## config.mk

```make
export PLATFORM = asap7
export DESIGN_NAME = multi_cycle_ctrl_flat
export DESIGN_NICKNAME = d
export VERILOG_FILES = /design/src/rtl/riscv_ctrl_pkg.sv /design/src/rtl/multi_cycle_ctrl_if.sv /design/src/rtl/imm_src_dec.sv /design/src/rtl/multi_cycle_ctrl.sv /design/src/flat_wrapper.sv
export SDC_FILE = /design/constraint.sdc
export NUM_CORES = 1
export LEC_CHECK = 0
export ABC_AREA = 1
export ABC_CLOCK_PERIOD_IN_PS = 510
export BUFFER_PORTS_ARGS = -buffer_cell BUFx4_ASAP7_75t_R
export CAP_MARGIN = 20
export CORE_MARGIN = 0.5
export CORE_UTILIZATION = 30
export CORNER = BC
export CTS_BUF_LIST = BUFx8_ASAP7_75t_R BUFx16f_ASAP7_75t_R
export CTS_CLUSTER_DIAMETER = 40
export DETAILED_ROUTE_END_ITERATION = 16
export PLACE_DENSITY_LB_ADDON = 0.05
export REMOVE_ABC_BUFFERS = 1
export SETUP_SLACK_MARGIN = 5.0
export SLEW_MARGIN = 40
export SYNTH_ARGS = -nofsm -noshare
export SYNTH_HDL_FRONTEND = slang
export SYNTH_SLANG_ARGS = --single-unit
```

## constraint.sdc

```tcl
# times in ps, capacitances in fF
create_clock -name CLK -period 510 [get_ports CLK]
set_input_delay 25.5 -clock CLK [delete_from_list [all_inputs] [get_ports CLK]]
set_output_delay 25.5 -clock CLK [all_outputs]
set_load 2 [all_outputs]
```

## src/rtl/riscv_ctrl_pkg.sv

```systemverilog
// riscv_ctrl_pkg: shared constants for the multi-cycle RISC-V control path.
// Holds the FSM state encoding, decoded opcodes, datapath select encodings
// and the control-word struct driven by the main control FSM.
package riscv_ctrl_pkg;

  // FSM state encoding (4-bit, legacy-compatible constants)
  localparam logic [3:0] S_RESET    = 4'd0;
  localparam logic [3:0] S_FETCH    = 4'd1;
  localparam logic [3:0] S_DECODE   = 4'd2;
  localparam logic [3:0] S_MEMADR   = 4'd3;
  localparam logic [3:0] S_MEMREAD  = 4'd4;
  localparam logic [3:0] S_MEMWB    = 4'd5;
  localparam logic [3:0] S_MEMWRITE = 4'd6;
  localparam logic [3:0] S_EXECR    = 4'd7;
  localparam logic [3:0] S_EXECI    = 4'd8;
  localparam logic [3:0] S_ALUWB    = 4'd9;
  localparam logic [3:0] S_BEQ      = 4'd10;
  localparam logic [3:0] S_JAL      = 4'd11;
  localparam logic [3:0] S_TRAP     = 4'd12;

  // Supported opcodes (INSTR[6:0])
  localparam logic [6:0] OP_LW  = 7'b0000011;
  localparam logic [6:0] OP_SW  = 7'b0100011;
  localparam logic [6:0] OP_R   = 7'b0110011;
  localparam logic [6:0] OP_I   = 7'b0010011;
  localparam logic [6:0] OP_BEQ = 7'b1100011;
  localparam logic [6:0] OP_JAL = 7'b1101111;

  // ALU operation select
  localparam logic [1:0] ALU_OP_ADD   = 2'b00;
  localparam logic [1:0] ALU_OP_SUB   = 2'b01;
  localparam logic [1:0] ALU_OP_FUNCT = 2'b10;

  // ALU operand A select
  localparam logic [1:0] SRCA_PC    = 2'b00;
  localparam logic [1:0] SRCA_OLDPC = 2'b01;
  localparam logic [1:0] SRCA_RD1   = 2'b10;

  // ALU operand B select
  localparam logic [1:0] SRCB_RD2  = 2'b00;
  localparam logic [1:0] SRCB_IMM  = 2'b01;
  localparam logic [1:0] SRCB_FOUR = 2'b10;

  // Result mux select
  localparam logic [1:0] RES_ALUOUT    = 2'b00;
  localparam logic [1:0] RES_DATA      = 2'b01;
  localparam logic [1:0] RES_ALURESULT = 2'b10;

  // Memory address select
  localparam logic ADR_PC     = 1'b0;
  localparam logic ADR_ALUOUT = 1'b1;

  // Immediate format select
  localparam logic [1:0] IMM_I = 2'b00;
  localparam logic [1:0] IMM_S = 2'b01;
  localparam logic [1:0] IMM_B = 2'b10;
  localparam logic [1:0] IMM_J = 2'b11;

  // Control word produced by the FSM each cycle (IMM_SRC and ILLEGAL live apart)
  typedef struct packed {
    logic       mem_req;
    logic       mem_w;
    logic       pc_w;
    logic       ir_w;
    logic       reg_w;
    logic       adr_src;
    logic [1:0] alu_src_a;
    logic [1:0] alu_src_b;
    logic [1:0] result_src;
    logic [1:0] alu_op;
  } ctrl_t;

  // True for every opcode the core executes
  function automatic logic is_supported(input logic [6:0] op);
    return (op == OP_LW) || (op == OP_SW) || (op == OP_R) ||
           (op == OP_I) || (op == OP_BEQ) || (op == OP_JAL);
  endfunction

endpackage

```

## src/rtl/multi_cycle_ctrl_if.sv

```systemverilog
// multi_cycle_ctrl_if: controller <-> datapath/memory signal bundle.
//
// Memory handshake: MEM_REQ acts as valid and MEM_RDY as ready. While
// MEM_REQ is high the controller holds ADR_SRC and MEM_W stable; the access
// completes in the cycle where MEM_REQ and MEM_RDY are both high, and the
// controller moves on at the following edge. MEM_RDY is ignored while
// MEM_REQ is low.
interface multi_cycle_ctrl_if #(
  parameter int XLEN = 32
);
  logic [XLEN-1:0] INSTR;
  logic            ZERO;
  logic            MEM_RDY;
  logic            MEM_REQ;
  logic            MEM_W;
  logic            PC_W;
  logic            IR_W;
  logic            REG_W;
  logic            ADR_SRC;
  logic [1:0]      ALU_SRC_A;
  logic [1:0]      ALU_SRC_B;
  logic [1:0]      RESULT_SRC;
  logic [1:0]      ALU_OP;
  logic [1:0]      IMM_SRC;
  logic            ILLEGAL;

  // Controller side
  modport master (
    input  INSTR, ZERO, MEM_RDY,
    output MEM_REQ, MEM_W, PC_W, IR_W, REG_W, ADR_SRC,
           ALU_SRC_A, ALU_SRC_B, RESULT_SRC, ALU_OP, IMM_SRC, ILLEGAL
  );

  // Datapath / memory side
  modport slave (
    output INSTR, ZERO, MEM_RDY,
    input  MEM_REQ, MEM_W, PC_W, IR_W, REG_W, ADR_SRC,
           ALU_SRC_A, ALU_SRC_B, RESULT_SRC, ALU_OP, IMM_SRC, ILLEGAL
  );
endinterface

```

## src/rtl/imm_src_dec.sv

```systemverilog
// imm_src_dec: opcode -> immediate format select. Pure combinational so it
// can be shared with the single-cycle decoder.
module imm_src_dec
  import riscv_ctrl_pkg::*;
(
  input  logic [6:0] opcode,
  output logic [1:0] imm_src
);

  // Map each supported opcode to its immediate layout; others default to I
  always_comb begin
    imm_src = IMM_I;
    case (opcode)
      OP_LW:   imm_src = IMM_I;
      OP_I:    imm_src = IMM_I;
      OP_SW:   imm_src = IMM_S;
      OP_BEQ:  imm_src = IMM_B;
      OP_JAL:  imm_src = IMM_J;
      default: imm_src = IMM_I;
    endcase
  end

endmodule

```

## src/rtl/multi_cycle_ctrl.sv

```systemverilog
// multi_cycle_ctrl: main control FSM of the multi-cycle RISC-V core.
// Sequences fetch, decode, execute, memory and write-back over the shared
// datapath and stalls in place while memory is not ready.
//
// Build option ILLEGAL_TRAP_EN:
//   defined   - an unsupported opcode parks the FSM in S_TRAP with ILLEGAL
//               held high until reset.
//   undefined - an unsupported opcode is a NOP: back to S_FETCH, ILLEGAL
//               pulses for one cycle.
module multi_cycle_ctrl
  import riscv_ctrl_pkg::*;
#(
  parameter int XLEN             = 32,
  parameter int RST_STATE_CYCLES = 1   // 1..4 cycles in S_RESET after release
) (
  input  logic                CLK,
  input  logic                RST,     // asynchronous, active-low
  multi_cycle_ctrl_if.master  bus,
  output logic [3:0]          state_dbg
);

  localparam logic [2:0] RST_LOAD = 3'(RST_STATE_CYCLES - 1);

  logic [3:0] state;
  logic [3:0] state_next;
  logic [2:0] rst_cnt;
  logic       illegal_q;
  logic [6:0] opcode;
  logic [1:0] imm_src;
  ctrl_t      ctrl;
  logic       unused_instr;

  assign opcode = bus.INSTR[6:0];

  // Only the opcode is consumed here; funct fields go to the ALU decoder
  assign unused_instr = ^bus.INSTR[XLEN-1:7];

  imm_src_dec u_imm_src_dec (
    .opcode  (opcode),
    .imm_src (imm_src)
  );

  // State register; reset aborts any instruction in flight
  always_ff @(posedge CLK or negedge RST) begin
    if (!RST) state <= S_RESET;
    else      state <= state_next;
  end

  // Post-reset hold counter, reloaded on every reset
  always_ff @(posedge CLK or negedge RST) begin
    if (!RST)                                        rst_cnt <= RST_LOAD;
    else if (state == S_RESET && rst_cnt != 3'd0)    rst_cnt <= rst_cnt - 3'd1;
  end

  // ILLEGAL: one-cycle pulse after a bad decode, or held while trapped
  always_ff @(posedge CLK or negedge RST) begin
    if (!RST) illegal_q <= 1'b0;
    else      illegal_q <= (state == S_TRAP) ||
                           (state == S_DECODE && !is_supported(opcode));
  end

  // Next-state logic; memory states wait on MEM_RDY
  always_comb begin
    state_next = state;
    case (state)
      S_RESET:    if (rst_cnt == 3'd0) state_next = S_FETCH;
      S_FETCH:    if (bus.MEM_RDY) state_next = S_DECODE;
      S_DECODE: begin
        case (opcode)
          OP_LW, OP_SW: state_next = S_MEMADR;
          OP_R:         state_next = S_EXECR;
          OP_I:         state_next = S_EXECI;
          OP_BEQ:       state_next = S_BEQ;
          OP_JAL:       state_next = S_JAL;
`ifdef ILLEGAL_TRAP_EN
          default:      state_next = S_TRAP;
`else
          default:      state_next = S_FETCH;
`endif
        endcase
      end
      S_MEMADR:   state_next = (opcode == OP_SW) ? S_MEMWRITE : S_MEMREAD;
      S_MEMREAD:  if (bus.MEM_RDY) state_next = S_MEMWB;
      S_MEMWB:    state_next = S_FETCH;
      S_MEMWRITE: if (bus.MEM_RDY) state_next = S_FETCH;
      S_EXECR:    state_next = S_ALUWB;
      S_EXECI:    state_next = S_ALUWB;
      S_ALUWB:    state_next = S_FETCH;
      S_BEQ:      state_next = S_FETCH;
      S_JAL:      state_next = S_ALUWB;
      S_TRAP:     state_next = S_TRAP;
      default:    state_next = S_RESET;
    endcase
  end

  // Control outputs: Moore per state, except PC_W/IR_W follow MEM_RDY in
  // fetch and PC_W follows ZERO in the branch state
  always_comb begin
    ctrl = '0;
    case (state)
      S_FETCH: begin
        ctrl.mem_req    = 1'b1;
        ctrl.adr_src    = ADR_PC;
        ctrl.alu_src_a  = SRCA_PC;
        ctrl.alu_src_b  = SRCB_FOUR;
        ctrl.alu_op     = ALU_OP_ADD;
        ctrl.result_src = RES_ALURESULT;
        ctrl.ir_w       = bus.MEM_RDY;
        ctrl.pc_w       = bus.MEM_RDY;
      end
      S_DECODE: begin
        ctrl.alu_src_a = SRCA_OLDPC;
        ctrl.alu_src_b = SRCB_IMM;
        ctrl.alu_op    = ALU_OP_ADD;
      end
      S_MEMADR: begin
        ctrl.alu_src_a = SRCA_RD1;
        ctrl.alu_src_b = SRCB_IMM;
        ctrl.alu_op    = ALU_OP_ADD;
      end
      S_MEMREAD: begin
        ctrl.mem_req = 1'b1;
        ctrl.adr_src = ADR_ALUOUT;
      end
      S_MEMWB: begin
        ctrl.result_src = RES_DATA;
        ctrl.reg_w      = 1'b1;
      end
      S_MEMWRITE: begin
        ctrl.mem_req = 1'b1;
        ctrl.adr_src = ADR_ALUOUT;
        ctrl.mem_w   = 1'b1;
      end
      S_EXECR: begin
        ctrl.alu_src_a = SRCA_RD1;
        ctrl.alu_src_b = SRCB_RD2;
        ctrl.alu_op    = ALU_OP_FUNCT;
      end
      S_EXECI: begin
        ctrl.alu_src_a = SRCA_RD1;
        ctrl.alu_src_b = SRCB_IMM;
        ctrl.alu_op    = ALU_OP_FUNCT;
      end
      S_ALUWB: begin
        ctrl.result_src = RES_ALUOUT;
        ctrl.reg_w      = 1'b1;
      end
      S_BEQ: begin
        ctrl.alu_src_a  = SRCA_RD1;
        ctrl.alu_src_b  = SRCB_RD2;
        ctrl.alu_op     = ALU_OP_SUB;
        ctrl.result_src = RES_ALUOUT;
        ctrl.pc_w       = bus.ZERO;
      end
      S_JAL: begin
        ctrl.alu_src_a  = SRCA_OLDPC;
        ctrl.alu_src_b  = SRCB_FOUR;
        ctrl.alu_op     = ALU_OP_ADD;
        ctrl.result_src = RES_ALUOUT;
        ctrl.pc_w       = 1'b1;
      end
      default: ctrl = '0;
    endcase
  end

  assign bus.MEM_REQ    = ctrl.mem_req;
  assign bus.MEM_W      = ctrl.mem_w;
  assign bus.PC_W       = ctrl.pc_w;
  assign bus.IR_W       = ctrl.ir_w;
  assign bus.REG_W      = ctrl.reg_w;
  assign bus.ADR_SRC    = ctrl.adr_src;
  assign bus.ALU_SRC_A  = ctrl.alu_src_a;
  assign bus.ALU_SRC_B  = ctrl.alu_src_b;
  assign bus.RESULT_SRC = ctrl.result_src;
  assign bus.ALU_OP     = ctrl.alu_op;
  assign bus.IMM_SRC    = imm_src;
  assign bus.ILLEGAL    = illegal_q;
  assign state_dbg      = state;

endmodule

```

## src/flat_wrapper.sv

```systemverilog
// flat-port wrapper written by rule: the top's interface ports become plain ports
module multi_cycle_ctrl_flat import riscv_ctrl_pkg::*;
#(
  parameter int XLEN             = 32,
  parameter int RST_STATE_CYCLES = 1                                          
)
  (CLK, RST, state_dbg, bus_INSTR, bus_ZERO, bus_MEM_RDY, bus_MEM_REQ, bus_MEM_W, bus_PC_W, bus_IR_W, bus_REG_W, bus_ADR_SRC, bus_ALU_SRC_A, bus_ALU_SRC_B, bus_RESULT_SRC, bus_ALU_OP, bus_IMM_SRC, bus_ILLEGAL);
  multi_cycle_ctrl_if #(.XLEN(XLEN)) bus_i ();
  input  logic CLK;
  input  logic RST;
  output logic [3:0] state_dbg;
  input wire logic [$bits(bus_i.INSTR)-1:0] bus_INSTR;
  input wire logic [$bits(bus_i.ZERO)-1:0] bus_ZERO;
  input wire logic [$bits(bus_i.MEM_RDY)-1:0] bus_MEM_RDY;
  output wire logic [$bits(bus_i.MEM_REQ)-1:0] bus_MEM_REQ;
  output wire logic [$bits(bus_i.MEM_W)-1:0] bus_MEM_W;
  output wire logic [$bits(bus_i.PC_W)-1:0] bus_PC_W;
  output wire logic [$bits(bus_i.IR_W)-1:0] bus_IR_W;
  output wire logic [$bits(bus_i.REG_W)-1:0] bus_REG_W;
  output wire logic [$bits(bus_i.ADR_SRC)-1:0] bus_ADR_SRC;
  output wire logic [$bits(bus_i.ALU_SRC_A)-1:0] bus_ALU_SRC_A;
  output wire logic [$bits(bus_i.ALU_SRC_B)-1:0] bus_ALU_SRC_B;
  output wire logic [$bits(bus_i.RESULT_SRC)-1:0] bus_RESULT_SRC;
  output wire logic [$bits(bus_i.ALU_OP)-1:0] bus_ALU_OP;
  output wire logic [$bits(bus_i.IMM_SRC)-1:0] bus_IMM_SRC;
  output wire logic [$bits(bus_i.ILLEGAL)-1:0] bus_ILLEGAL;
  assign bus_i.INSTR = bus_INSTR;
  assign bus_i.ZERO = bus_ZERO;
  assign bus_i.MEM_RDY = bus_MEM_RDY;
  assign bus_MEM_REQ = bus_i.MEM_REQ;
  assign bus_MEM_W = bus_i.MEM_W;
  assign bus_PC_W = bus_i.PC_W;
  assign bus_IR_W = bus_i.IR_W;
  assign bus_REG_W = bus_i.REG_W;
  assign bus_ADR_SRC = bus_i.ADR_SRC;
  assign bus_ALU_SRC_A = bus_i.ALU_SRC_A;
  assign bus_ALU_SRC_B = bus_i.ALU_SRC_B;
  assign bus_RESULT_SRC = bus_i.RESULT_SRC;
  assign bus_ALU_OP = bus_i.ALU_OP;
  assign bus_IMM_SRC = bus_i.IMM_SRC;
  assign bus_ILLEGAL = bus_i.ILLEGAL;
  multi_cycle_ctrl #(.XLEN(XLEN), .RST_STATE_CYCLES(RST_STATE_CYCLES)) u_core (.CLK(CLK), .RST(RST), .bus(bus_i), .state_dbg(state_dbg));
endmodule
```

==> results of run 1 <==
sequential cells by signal (all words and copies together), names as in the netlist:
signal / count
u_core.rst_cnt: 3
u_core.state_dbg: 4
u_core.bus.ILLEGAL: 1
routing by layer:
| metal | part of all wire [%] | global-route usage, % |
|---|---|---|
| M6 | 0 | 0 |
| M5 | 2.0 | 0.992 |
| M7 | 0 | 0 |
| M3 | 47 | 12.3 |
| M2 | 43 | 13.6 |
| M4 | 6.9 | 2.69 |
placed cells by master (no fill, tap or decap), drive strengths merged:
| cell type | netlist | final |
|---|---|---|
| AND2 | 3 | 3 |
| AND3 | 2 | 2 |
| AO21 | 4 | 4 |
| AO22 | 1 | 1 |
| AO221 | 1 | 1 |
| AOI21 | 5 | 5 |
| BUF | 1 | 35 |
| DFFASRHQN | 8 | 8 |
| INV | 24 | 24 |
| NAND2 | 32 | 32 |
| NOR2 | 20 | 20 |
| OA21 | 3 | 3 |
| OAI21 | 11 | 11 |
| OR4 | 1 | 1 |
| TIEHI | 1 | 8 |
| XOR2 | 1 | 1 |
per-stage QoR:
step / instance area (um2) / hold WS, ps / setup slack, ps / instances / util, %
floorplan: 13.2 / 8.60 / 318 / 124 / -
global placement: 17.8 / 30.7 / 295 / 203 / 42.0
finish: 18.4 / 5.61 / 264 / 207 / 43.5
CTS: 18.4 / 5.60 / 262 / 207 / 43.5
global route: 18.4 / 6.04 / 255 / 207 / 43.5
detailed placement: 17.8 / 31.1 / 296 / 203 / 42.0
synthesized netlist by cell type (2+ instances only):
master        n
AND2x2        3
AND3x1        2
AO21x1        4
AOI21x1       5
DFFASRHQNx1   8
INVx1        15
INVx2         6
NAND2x1      27
NAND2x2       5
NOR2x1       16
NOR2x2        4
OA21x2        3
OAI21x1      11
report_power, final:
| part | leakage, nW | switching [mW] | internal [mW] |
|---|---|---|---|
| clock | 0.457 | 0.00861 | 0.0265 |
| sequential | 0.846 | 0.0200 | 0.0284 |
| combinational | 9.10 | 0.0971 | 0.0823 |
| total | 10.4 | 0.126 | 0.137 |
worst max-delay path, delay by kind of cell (launching register included):
kind	cells	cell delay (ps)
compound gates	1	19
buf+inv	3	39
simple gates	2	46
flops	1	83
cells by family (layout without fill, tap and decap cells):
family | Yosys count | in the layout
AO/OA/AOI/OAI | 25 | 25
XOR/XNOR | 1 | 1
buffers and inverters | 25 | 59
flip-flops | 8 | 8
other | 1 | 8
AND/OR/NAND/NOR | 58 | 58
layout make-up:
type | instances | area [um2]
inverters | 24 | 1.28
fillers | 263 | 23.9
well taps | 48 | 1.40
repair buffers | 32 | 3.24
multi-input cells | 84 | 8.57
tie cells | 8 | 0.350
clock buffers | 3 | 0.525
flip-flops and latches | 8 | 3.03
worst paths after layout:
path	from	end	slack (ps)	cells past startpoint
min in group CLK	bus_INSTR[6]	u_core.bus.ILLEGAL	20	3
worst max register to register	u_core.state_dbg[0]	u_core.state_dbg[1]	306	7
worst min register to register	u_core.rst_cnt[1]	u_core.rst_cnt[1]	47	2
worst min-delay path	RST	u_core.rst_cnt[1]	6	2
worst max-delay path	u_core.state_dbg[0]	bus_ALU_OP[1]	264	6
max in group asynchronous	RST	u_core.state_dbg[2]	495	2
repair_timing:
action | CTS | global route
gates resized for setup | 0 | 0
setup buffers | 0 | 0
endpoints found under the setup margin | 0 | 0
hold buffers | 1 | 0
endpoints found under the hold margin | 8 | 0
==> summary.md, run 1 <==
| Metric | Value |
|---|---|
| Status | finished clean |
| Slowest-stage cell, CP | DFFASRHQNx1 |
| Die ar. | 57.8 um2 |
| Tmin final | 246 ps |
| Post-synthesis simple-gate area fraction | 42.9% |
| Core Region | 42.3 um2 |
| Startpoint types | flip-flop |
| Vias in the first global route | 1027 |
| Relative slew slack | 66.2% |
| Maxcap violations | 0 |
| Row cnt | 24 |
| Placer Congestion | 0.479 |
| Total grt overflow | 0 |
| Main combinational cell family by area after synthesis | simple AND/OR/NAND/NOR gates |
| Clk buf depth | 2 |
| Crit path cell chain | NAND2x2 > INVx1 > NAND2x1 > OA21x2 > INVx1 > BUFx4 |
| Final setup TNS | 0 ps |
| Root buffer cell | BUFx8 |
| DR iter-0 viols | 38 |
| Largest net degree at the start of global routing | 10 |
| CTS Sinks | 8 |
| First-pass GRT wire length | 442 um |
| I/O pins | 57 |
| Final ANT Viol Nets | 0 |
| Max VDD drop | 0.00192 V |
| Asr flop ratio synth | 100% |
| First-pass iteration count of the detailed router | 2 |
| Worst Hold Class | input pin to asynchronous set/reset pin |
| Post-synthesis compound-gate area fraction | 21.4% |
| CTS tree | done |
| Total GRT Usage | 6.11% |
| Ys Warns | 1 |
| DR DRC count | 0 |
| Fmax | 4070 MHz |
| Endpoints failing setup | 0 |
| Fin nets | 197 |
| Data arrival time of the critical path | 220 ps |
| Fin crit share | 48.2% |
| Setup Skew | 0.519 ps |
| Synthesis-to-layout area growth | 40.7% |
| Count of unique library cells instantiated by Yosys | 22 |
| Register bit total from synthesis | 8 |
| Initial Utilization | 30.9% |
| Pwr dens | 14300 nW/um2 |
| Clock transition at path regs | 7 ps |
| WL M2 | 107 um |
| DR WL M4 | 17 um |
| CP Data Required Time | 485 ps |
| Crit path capture type | output port |
| Top post-synthesis cells by area | DFFASRHQNx1, NAND2x1, NOR2x1, OAI21x1, NAND2x2 |
| IO Port Bufs | 31 |
| Vias per cell | 4.72 |
| Critical Path Max Stage Delay | 83 ps |
| HPWL after detailed placement | 223 um |
| Vias | 977 |
| RSZ-0062 raised after global routing | false |
| Max Fanout on Critical Path | 9 |
| Clock latency on the worst-skew pair | 31 ps |
| Final wirelength | 247 um |
| XOR/XNOR share of the synthesized area | 1.23% |
| Post-Synthesis Cell Area | 13.1 um2 |
| Critical path class | flip-flop to output port |
| Critical Path Most Common Cell | INVx1 |
| Area share of fa/ha/maj cells after synthesis | 0% |
| Htree depth | 1 |
| Die width | 7.60 um |
| Avg WL per Cell | 1.19 um |
| Sequential area share after synthesis | 23.2% |
| Layout cell share with drive strength beyond 1 | 37.7% |
| Leading area contributor after synthesis | DFFASRHQNx1 |
| Main flop type after synthesis | DFFASRHQNx1 |
| Routed wl M3 | 117 um |
| Ant diodes | 0 |
| Final hold vios | 0 |
| Power Total | 263 uW |
| Post-synthesis cell count | 118 |
| CTS buffer count | 3 |
| Lkg Pwr | 10.4 nW |
| Mean Syn Cell Area | 0.111 um2 |
| Die Height | 7.60 um |
| Slew @ Worst Pin | 108 ps |
| Area share of the largest cell type after synthesis | 23.2% |
| Slew Limit Fails | 0 |
Note: power is estimated with default switching activity, not from simulation.
==> run 2: changes to the inputs <==
Settings changed: ABC_CLOCK_PERIOD_IN_PS 510 to 250.
Clock period 510 ps to 250 ps, I/O delays scaled along.
==> run 2 against run 1 <==
Effect of this change: first-iteration DRC count shrank 55%; combinational power rose by 110%; setup slack got worse by 240 ps; routed wire length increased by 4.0%; critical path depth did not move; clock power is 100% higher; via count rose by 4.0%.
==> summary.md, run 2 (same netlist as run 1, synthesis figures left out) <==
| Metric | Value |
|---|---|
| Endpoints failing setup | 0 (unchanged) |
| Htree depth | 1 (unchanged) |
| Max Fanout on Critical Path | 7 (was 9) |
| Max VDD drop | 0.00394 V (was 0.00192 V) |
| Clock latency on the worst-skew pair | 31 ps (about the same) |
| Vias per cell | 4.86 (was 4.72) |
| DR DRC count | 0 (unchanged) |
| Die Height | 7.60 um (unchanged) |
| Clock power frac | 13.3% (was 13.4%) |
| CP Data Required Time | 238 ps (was 485 ps) |
| I/O pins | 57 (unchanged) |
| Clock transition at path regs | 7 ps (about the same) |
| Vias in the first global route | 1067 (was 1027) |
| Root buffer cell | BUFx8 (unchanged) |
| Die width | 7.60 um (unchanged) |
| CTS Sinks | 8 (unchanged) |
| Most frequent cells in the layout | BUFx4, NAND2x1, NOR2x1 (unchanged) |
| Final Util | 43.8% (was 43.5%) |
| Initial Utilization | 30.9% (unchanged) |
| Startpoint types | flip-flop (unchanged) |
| Max FFs per register | 4 (unchanged) |
| Placer Congestion | 0.488 (was 0.479) |
| Layout cell share with drive strength beyond 1 | 38.5% (was 37.7%) |
| Ant diodes | 0 (unchanged) |
| CTS buffer count | 3 (unchanged) |
| Largest net degree at the start of global routing | 9 (was 10) |
| Cell internal pwr | 281 uW (was 137 uW) |
| Final setup TNS | 0 ps (unchanged) |
| CTS tree | done (unchanged) |
| Critical path class | flip-flop to output port (unchanged) |
| PostCTS Resize Cnt | 0 (unchanged) |
| # fillers | 254 (was 263) |
| Fin nets | 199 (was 197) |
| Reg2reg setup slack | 59 ps (was 306 ps) |
| Avg WL per Cell | 1.23 um (was 1.19 um) |
| Switching pwr | 258 uW (was 126 uW) |
| Worst Hold Class | input pin to flip-flop (was input pin to asynchronous set/reset pin) |
| Post-CTS Setup Bufs | 0 (unchanged) |
| Synthesis-to-layout area growth | 41.9% (was 40.7%) |
| Total grt overflow | 0 (unchanged) |
| Slew @ Worst Pin | 78.6 ps (was 108 ps) |
| Final ANT Viol Nets | 0 (unchanged) |
| HPWL after detailed placement | 231 um (was 223 um) |
| Status | finished clean (unchanged) |
| IO Port Bufs | 31 (unchanged) |
| Combinational Power Share | 69.5% (was 68.2%) |
| Crit path capture type | output port (unchanged) |
| Switching fraction of total power | 47.9% (was 47.8%) |
| Relative slew slack | 75.4% (was 66.2%) |
| Fin crit share | 88.8% |
| Vias | 1016 (was 977) |
| First-pass GRT wire length | 459 um (was 442 um) |
| Most common cell after layout, fill and taps aside | BUFx4 (unchanged) |
| DR iter-0 viols | 17 (was 38) |
| Fmax | 4500 MHz |
| Hold slack | 6.48 ps (was 5.61 ps) |
| Final hold vios | 0 (unchanged) |
| Clk buf depth | 2 (unchanged) |
| Power Total | 539 uW (was 263 uW) |
| RSZ-0062 raised after global routing | false (unchanged) |
| Final wirelength | 257 um (was 247 um) |
| Total GRT Usage | 6.28% (was 6.11%) |
| Slew Limit Fails | 0 (unchanged) |
| Maxcap violations | 0 (unchanged) |
| Die ar. | 57.8 um2 (unchanged) |
| Lkg Pwr | 10.5 nW (was 10.4 nW) |
| Row cnt | 24 (unchanged) |
| Data arrival time of the critical path | 210 ps (was 220 ps) |
| Tmin final | 222 ps |
| Setup Skew | 0.516 ps (was 0.519 ps) |
| Sequential share of power | 17.3% (was 18.4%) |
| Core Region | 42.3 um2 (unchanged) |
| Pwr dens | 29000 nW/um2 (was 14300 nW/um2) |
| First-pass iteration count of the detailed router | 2 (unchanged) |
-- run 2: cell types whose count changed in the layout (fill, tap and decap cells not counted) --
cell   delta
BUFx2     +1
BUFx3     +1
-- run 2: power by group through the flow --
| stage | combinational (mW) | sequential, mW | clock (mW) |
|---|---|---|---|
| after floorplan | 0.253 | 0.0969 | 0 |
| after global placement | 0.378 | 0.0938 | 0 |
| after detailed placement | 0.378 | 0.0942 | 0 |
| after CTS | 0.380 | 0.0936 | 0.0725 |
| after global routing | 0.396 | 0.0948 | 0.0739 |
| final | 0.375 | 0.0930 | 0.0715 |
-- run 2: worst paths after layout --
kind	startpoint	end	cells after the start
worst max-delay path	u_core.state_dbg[3]	bus_PC_W	6
worst max register to register	u_core.state_dbg[0]	u_core.state_dbg[1]	8
worst min-delay path	bus_INSTR[6]	u_core.bus.ILLEGAL	3
min in group asynchronous	RST	u_core.rst_cnt[1]	3
worst min register to register	u_core.rst_cnt[1]	u_core.rst_cnt[1]	2
max in group asynchronous	RST	u_core.state_dbg[1]	3
-- run 2: layout make-up --
| cell class | count | area (um2) | area share (%) |
|---|---|---|---|
| tie | 8 | 0.350 | 1.89 |
| tap | 48 | 1.40 | 7.54 |
| sequential | 8 | 3.03 | 16.3 |
| multi-input combinational | 84 | 8.57 | 46.2 |
| clock buffer | 3 | 0.525 | 2.83 |
| timing repair buffer | 34 | 3.40 | 18.3 |
| inverter | 24 | 1.28 | 6.91 |
-- run 2: routing by layer --
layer  wire length [um]  part of all wire, %  GRT usage, %  vias to the layer above
M1                    -                    -             -                      438
M2                  104                   40          13.8                      521
M3                  126                   49          12.8                       46
M4                   20                  7.8          2.61                       11
M5                    6                  2.3          1.14                        0
M6                    0                    0             0                        0
M7                    0                    0             0                        -
-- run 2: through the flow --
stage | worst slack (ps) | area [um2] | instances
after floorplan | 58.1 | 13.2 | 124
after global placement | 58.4 | 17.9 | 204
after detailed placement | 57.7 | 17.9 | 204
after CTS | 26.9 | 18.6 | 209
after global routing | 19.8 | 18.6 | 209
final | 27.9 | 18.6 | 209
-- run 2: timing repair --
action / CTS / global route
endpoints found under the hold margin: 8 / 0
hold buffers: 2 / 0
setup endpoints to repair: 0 / 0
-- run 2: critical path: stages, from the launching register on --
cell and delay, ps:
DFFASRHQNx1 65, NAND2x2 31, INVx2 13, NAND2x2 15, NOR2x1 11, AO221x1 22, BUFx4 19
==> run 3: changes to the inputs <==
Settings changed: SYNTH_HIERARCHICAL set to 1, SYNTH_MINIMUM_KEEP_SIZE set to 0.
==> run 3 against run 2 <==
Effect of this change: routed wire length is 0.78% lower; via count increased by 3.7%; setup slack gained 2.9 ps; utilization is 1.3 points lower; synthesized cell count is 8.5% higher; sequential share of layout area down 0.68 points; clock power decreased by 1%; count of clock-buffer cells in the layout stayed put; die area is 5.5% higher; final area rose by 4.3%; non-clock buffer count is 1 lower; critical path depth decreased by 1; critical path type unchanged; largest cell class unchanged.
==> summary.md, run 3 <==
| Metric | Value |
|---|---|
| Sequential area share after synthesis | 21.8% (was 23.2%) |
| Core Region | 45.6 um2 (was 42.3 um2) |
| Relative slew slack | 75.4% (about the same) |
| Worst r2r src | u_core/state_dbg[0] (was u_core.state_dbg[0]) |
| Slew @ Worst Pin | 78.7 ps (was 78.6 ps) |
| Mean Syn Cell Area | 0.109 um2 (was 0.111 um2) |
| Total grt overflow | 0 (unchanged) |
| Post-synthesis cell count | 128 (was 118) |
| Vias per cell | 4.79 (was 4.86) |
| Leading area contributor after synthesis | DFFASRHQNx1 (unchanged) |
| Final setup TNS | 0 ps (unchanged) |
| Hold slack | 7.73 ps (was 6.48 ps) |
| I/O pins | 57 (unchanged) |
| Count of unique library cells instantiated by Yosys | 23 (was 22) |
| Most common cell after layout, fill and taps aside | BUFx4 (unchanged) |
| Switching pwr | 254 uW (was 258 uW) |
| Synthesis-to-layout area growth | 39.2% (was 41.9%) |
| Clk buf depth | 2 (unchanged) |
| Data arrival time of the critical path | 207 ps (was 210 ps) |
| Htree depth | 1 (unchanged) |
| Setup Skew | 0.458 ps (was 0.516 ps) |
| Layout cell share with drive strength beyond 1 | 36.5% (was 38.5%) |
| Critical path class | flip-flop to output port (unchanged) |
| CTS Sinks | 8 (unchanged) |
| Total GRT Usage | 5.58% (was 6.28%) |
| Pwr dens | 27500 nW/um2 (was 29000 nW/um2) |
| Placer Congestion | 0.478 (was 0.488) |
| First-pass iteration count of the detailed router | 3 (was 2) |
| Die Height | 7.81 um (was 7.60 um) |
| Final hold vios | 0 (unchanged) |
| Crit path capture type | output port (unchanged) |
| Avg WL per Cell | 1.16 um (was 1.23 um) |
| Most frequent cells in the layout | BUFx4, NAND2x1, INVx1 (was BUFx4, NAND2x1, NOR2x1) |
| IO Port Bufs | 31 (unchanged) |
| Status | finished clean (unchanged) |
| Fin nets | 208 (was 199) |
| Reg2reg setup slack | 62 ps (was 59 ps) |
| Post-Synthesis Cell Area | 13.9 um2 (was 13.1 um2) |
| Clock power frac | 13.3% (about the same) |
| Switching fraction of total power | 47.7% (was 47.9%) |
| Sequential share of power | 17.6% (was 17.3%) |
| Combinational Power Share | 69.1% (was 69.5%) |
| Lkg Pwr | 11.1 nW (was 10.5 nW) |
| Slew Limit Fails | 0 (unchanged) |
| Worst Hold Class | input pin to asynchronous set/reset pin (was input pin to flip-flop) |
| Final Util | 42.5% (was 43.8%) |
| Row cnt | 25 (was 24) |
| Final ANT Viol Nets | 0 (unchanged) |
| Max VDD drop | 0.00470 V (was 0.00394 V) |
| Asr flop ratio synth | 100% (unchanged) |
| Maxcap violations | 0 (unchanged) |
| Largest net degree at the start of global routing | 9 (unchanged) |
| Top post-synthesis cells by area | DFFASRHQNx1, NAND2x1, NOR2x1, OAI21x1, NAND2x2 (unchanged) |
| Post-synth top cells | NAND2x1, INVx1, NOR2x1, OAI21x1, DFFASRHQNx1 (was NAND2x1, NOR2x1, INVx1, OAI21x1, DFFASRHQNx1) |
| Clock transition at path regs | 7 ps (about the same) |
| Post-CTS Hold Fix Bufs | 2 (unchanged) |
| DR iter-0 viols | 16 (was 17) |
| Die ar. | 61.0 um2 (was 57.8 um2) |
| Vias | 1054 (was 1016) |
| Placed inst area | 18.7 um2 (was 17.9 um2) |
| Post-Layout Inst Area | 19.4 um2 (was 18.6 um2) |
| Final wirelength | 255 um (was 257 um) |
| Tmin final | 219 ps (was 222 ps) |
| Vias in the first global route | 1030 (was 1067) |
| Max Fanout on Critical Path | 7 (unchanged) |
| CTS buffer count | 3 (unchanged) |
| Ys Warns | 34 (was 1) |
| Cell internal pwr | 279 uW (was 281 uW) |
| PostCTS Resize Cnt | 0 (unchanged) |
| CP Data Required Time | 238 ps (about the same) |
| Die width | 7.81 um (was 7.60 um) |
| Top-count cell post-synth | NAND2x1 (unchanged) |
| Initial Utilization | 30.5% (was 30.9%) |
| Area share of the largest cell type after synthesis | 21.8% (was 23.2%) |
| First-pass GRT wire length | 431 um (was 459 um) |
| Startpoint types | flip-flop (unchanged) |
| Max FFs per register | 4 (unchanged) |
| Clock latency on the worst-skew pair | 31 ps (about the same) |
| Root buffer cell | BUFx8 (unchanged) |
| Ant diodes | 0 (unchanged) |
| Endpoints failing setup | 0 (unchanged) |
| DR DRC count | 0 (unchanged) |
| Fin crit share | 87.7% (was 88.8%) |
| Fmax | 4560 MHz (was 4500 MHz) |
| Main flop type after synthesis | DFFASRHQNx1 (unchanged) |
| Register bit total from synthesis | 8 (unchanged) |
| CTS tree | done (unchanged) |
| RSZ-0062 raised after global routing | false (unchanged) |
| HPWL after detailed placement | 232 um (was 231 um) |
| Post-CTS Setup Bufs | 0 (unchanged) |
| CP startpoint | u_core/state_dbg[0] (was u_core.state_dbg[3]) |
-- run 3: cell types whose count changed in the layout (fill, tap and decap cells not counted), sizes merged --
cell   previous run  this run
INV              24        28
NOR2             20        21
OAI21            11         9
NAND3             0         2
NAND2            32        34
BUF              37        36
OA21              3         2
AO21              4         6
AOI21             5         3
AND3              2         5
AND2              3         4
-- run 3: worst paths after layout --
kind	end	cells past startpoint
max in group asynchronous	u_core/state_dbg[1]	3
min in group CLK	u_core/bus.ILLEGAL	3
setup / recovery	bus_PC_W	5
hold reg to reg	u_core/rst_cnt[1]	2
setup reg to reg	u_core/state_dbg[0]	6
hold / removal	u_core/state_dbg[2]	3
-- run 3: critical path, stage by stage (launching register included) --
cell and delay [ps]:
DFFASRHQNx1 72, NOR2x2 24, NAND2x2 22, NOR2x1 12, AO221x1 23, BUFx4 20
-- run 3: routing by layer --
metal | vias to the layer above | routed length [um] | global-route usage, %
M4 | 10 | 23 | 1.90
M3 | 50 | 123 | 11.5
M5 | 0 | 5 | 0.957
M1 | 464 | - | -
M7 | - | 0 | 0
M6 | 0 | 0 | 0
M2 | 530 | 103 | 12.5
-- run 3: final cells by class --
class | count | area, um2
Tie cell | 8 | 0.350
Clock buffer | 3 | 0.525
Timing Repair Buffer | 33 | 3.31
Tap cell | 50 | 1.46
Fill cell | 257 | 26.2
Multi-Input combinational cell | 90 | 9.23
Sequential cell | 8 | 3.03
Inverter | 28 | 1.46
-- run 3: power groups by stage --
stage | Combinational (mW) | Clock (mW) | Sequential (mW)
finish | 0.369 | 0.0708 | 0.0941
global route | 0.385 | 0.0732 | 0.0955
CTS | 0.372 | 0.0714 | 0.0945
detailed placement | 0.371 | 0 | 0.0952
global placement | 0.371 | 0 | 0.0949
floorplan | 0.252 | 0 | 0.0919
-- run 3: kinds of logic after synthesis --
kind of cell	after synthesis	share of synthesized area [%]
XOR/XNOR	1	1.15
buffers and inverters	29	11.5
AND/OR/NAND/NOR	67	47.9
other	1	0.314
AO/OA/AOI/OAI	22	17.3
flip-flops	8	21.8
-- run 3: metrics by stage --
stage / instances / worst slack, ps / power [mW]
2_1_floorplan: 134 / 73.4 / 0.344
3_3_place_gp: 215 / 61.0 / 0.466
3_5_place_dp: 215 / 61.5 / 0.466
4_1_cts: 220 / 30.2 / 0.538
5_1_grt: 220 / 23.2 / 0.553
6_report: 220 / 30.8 / 0.533
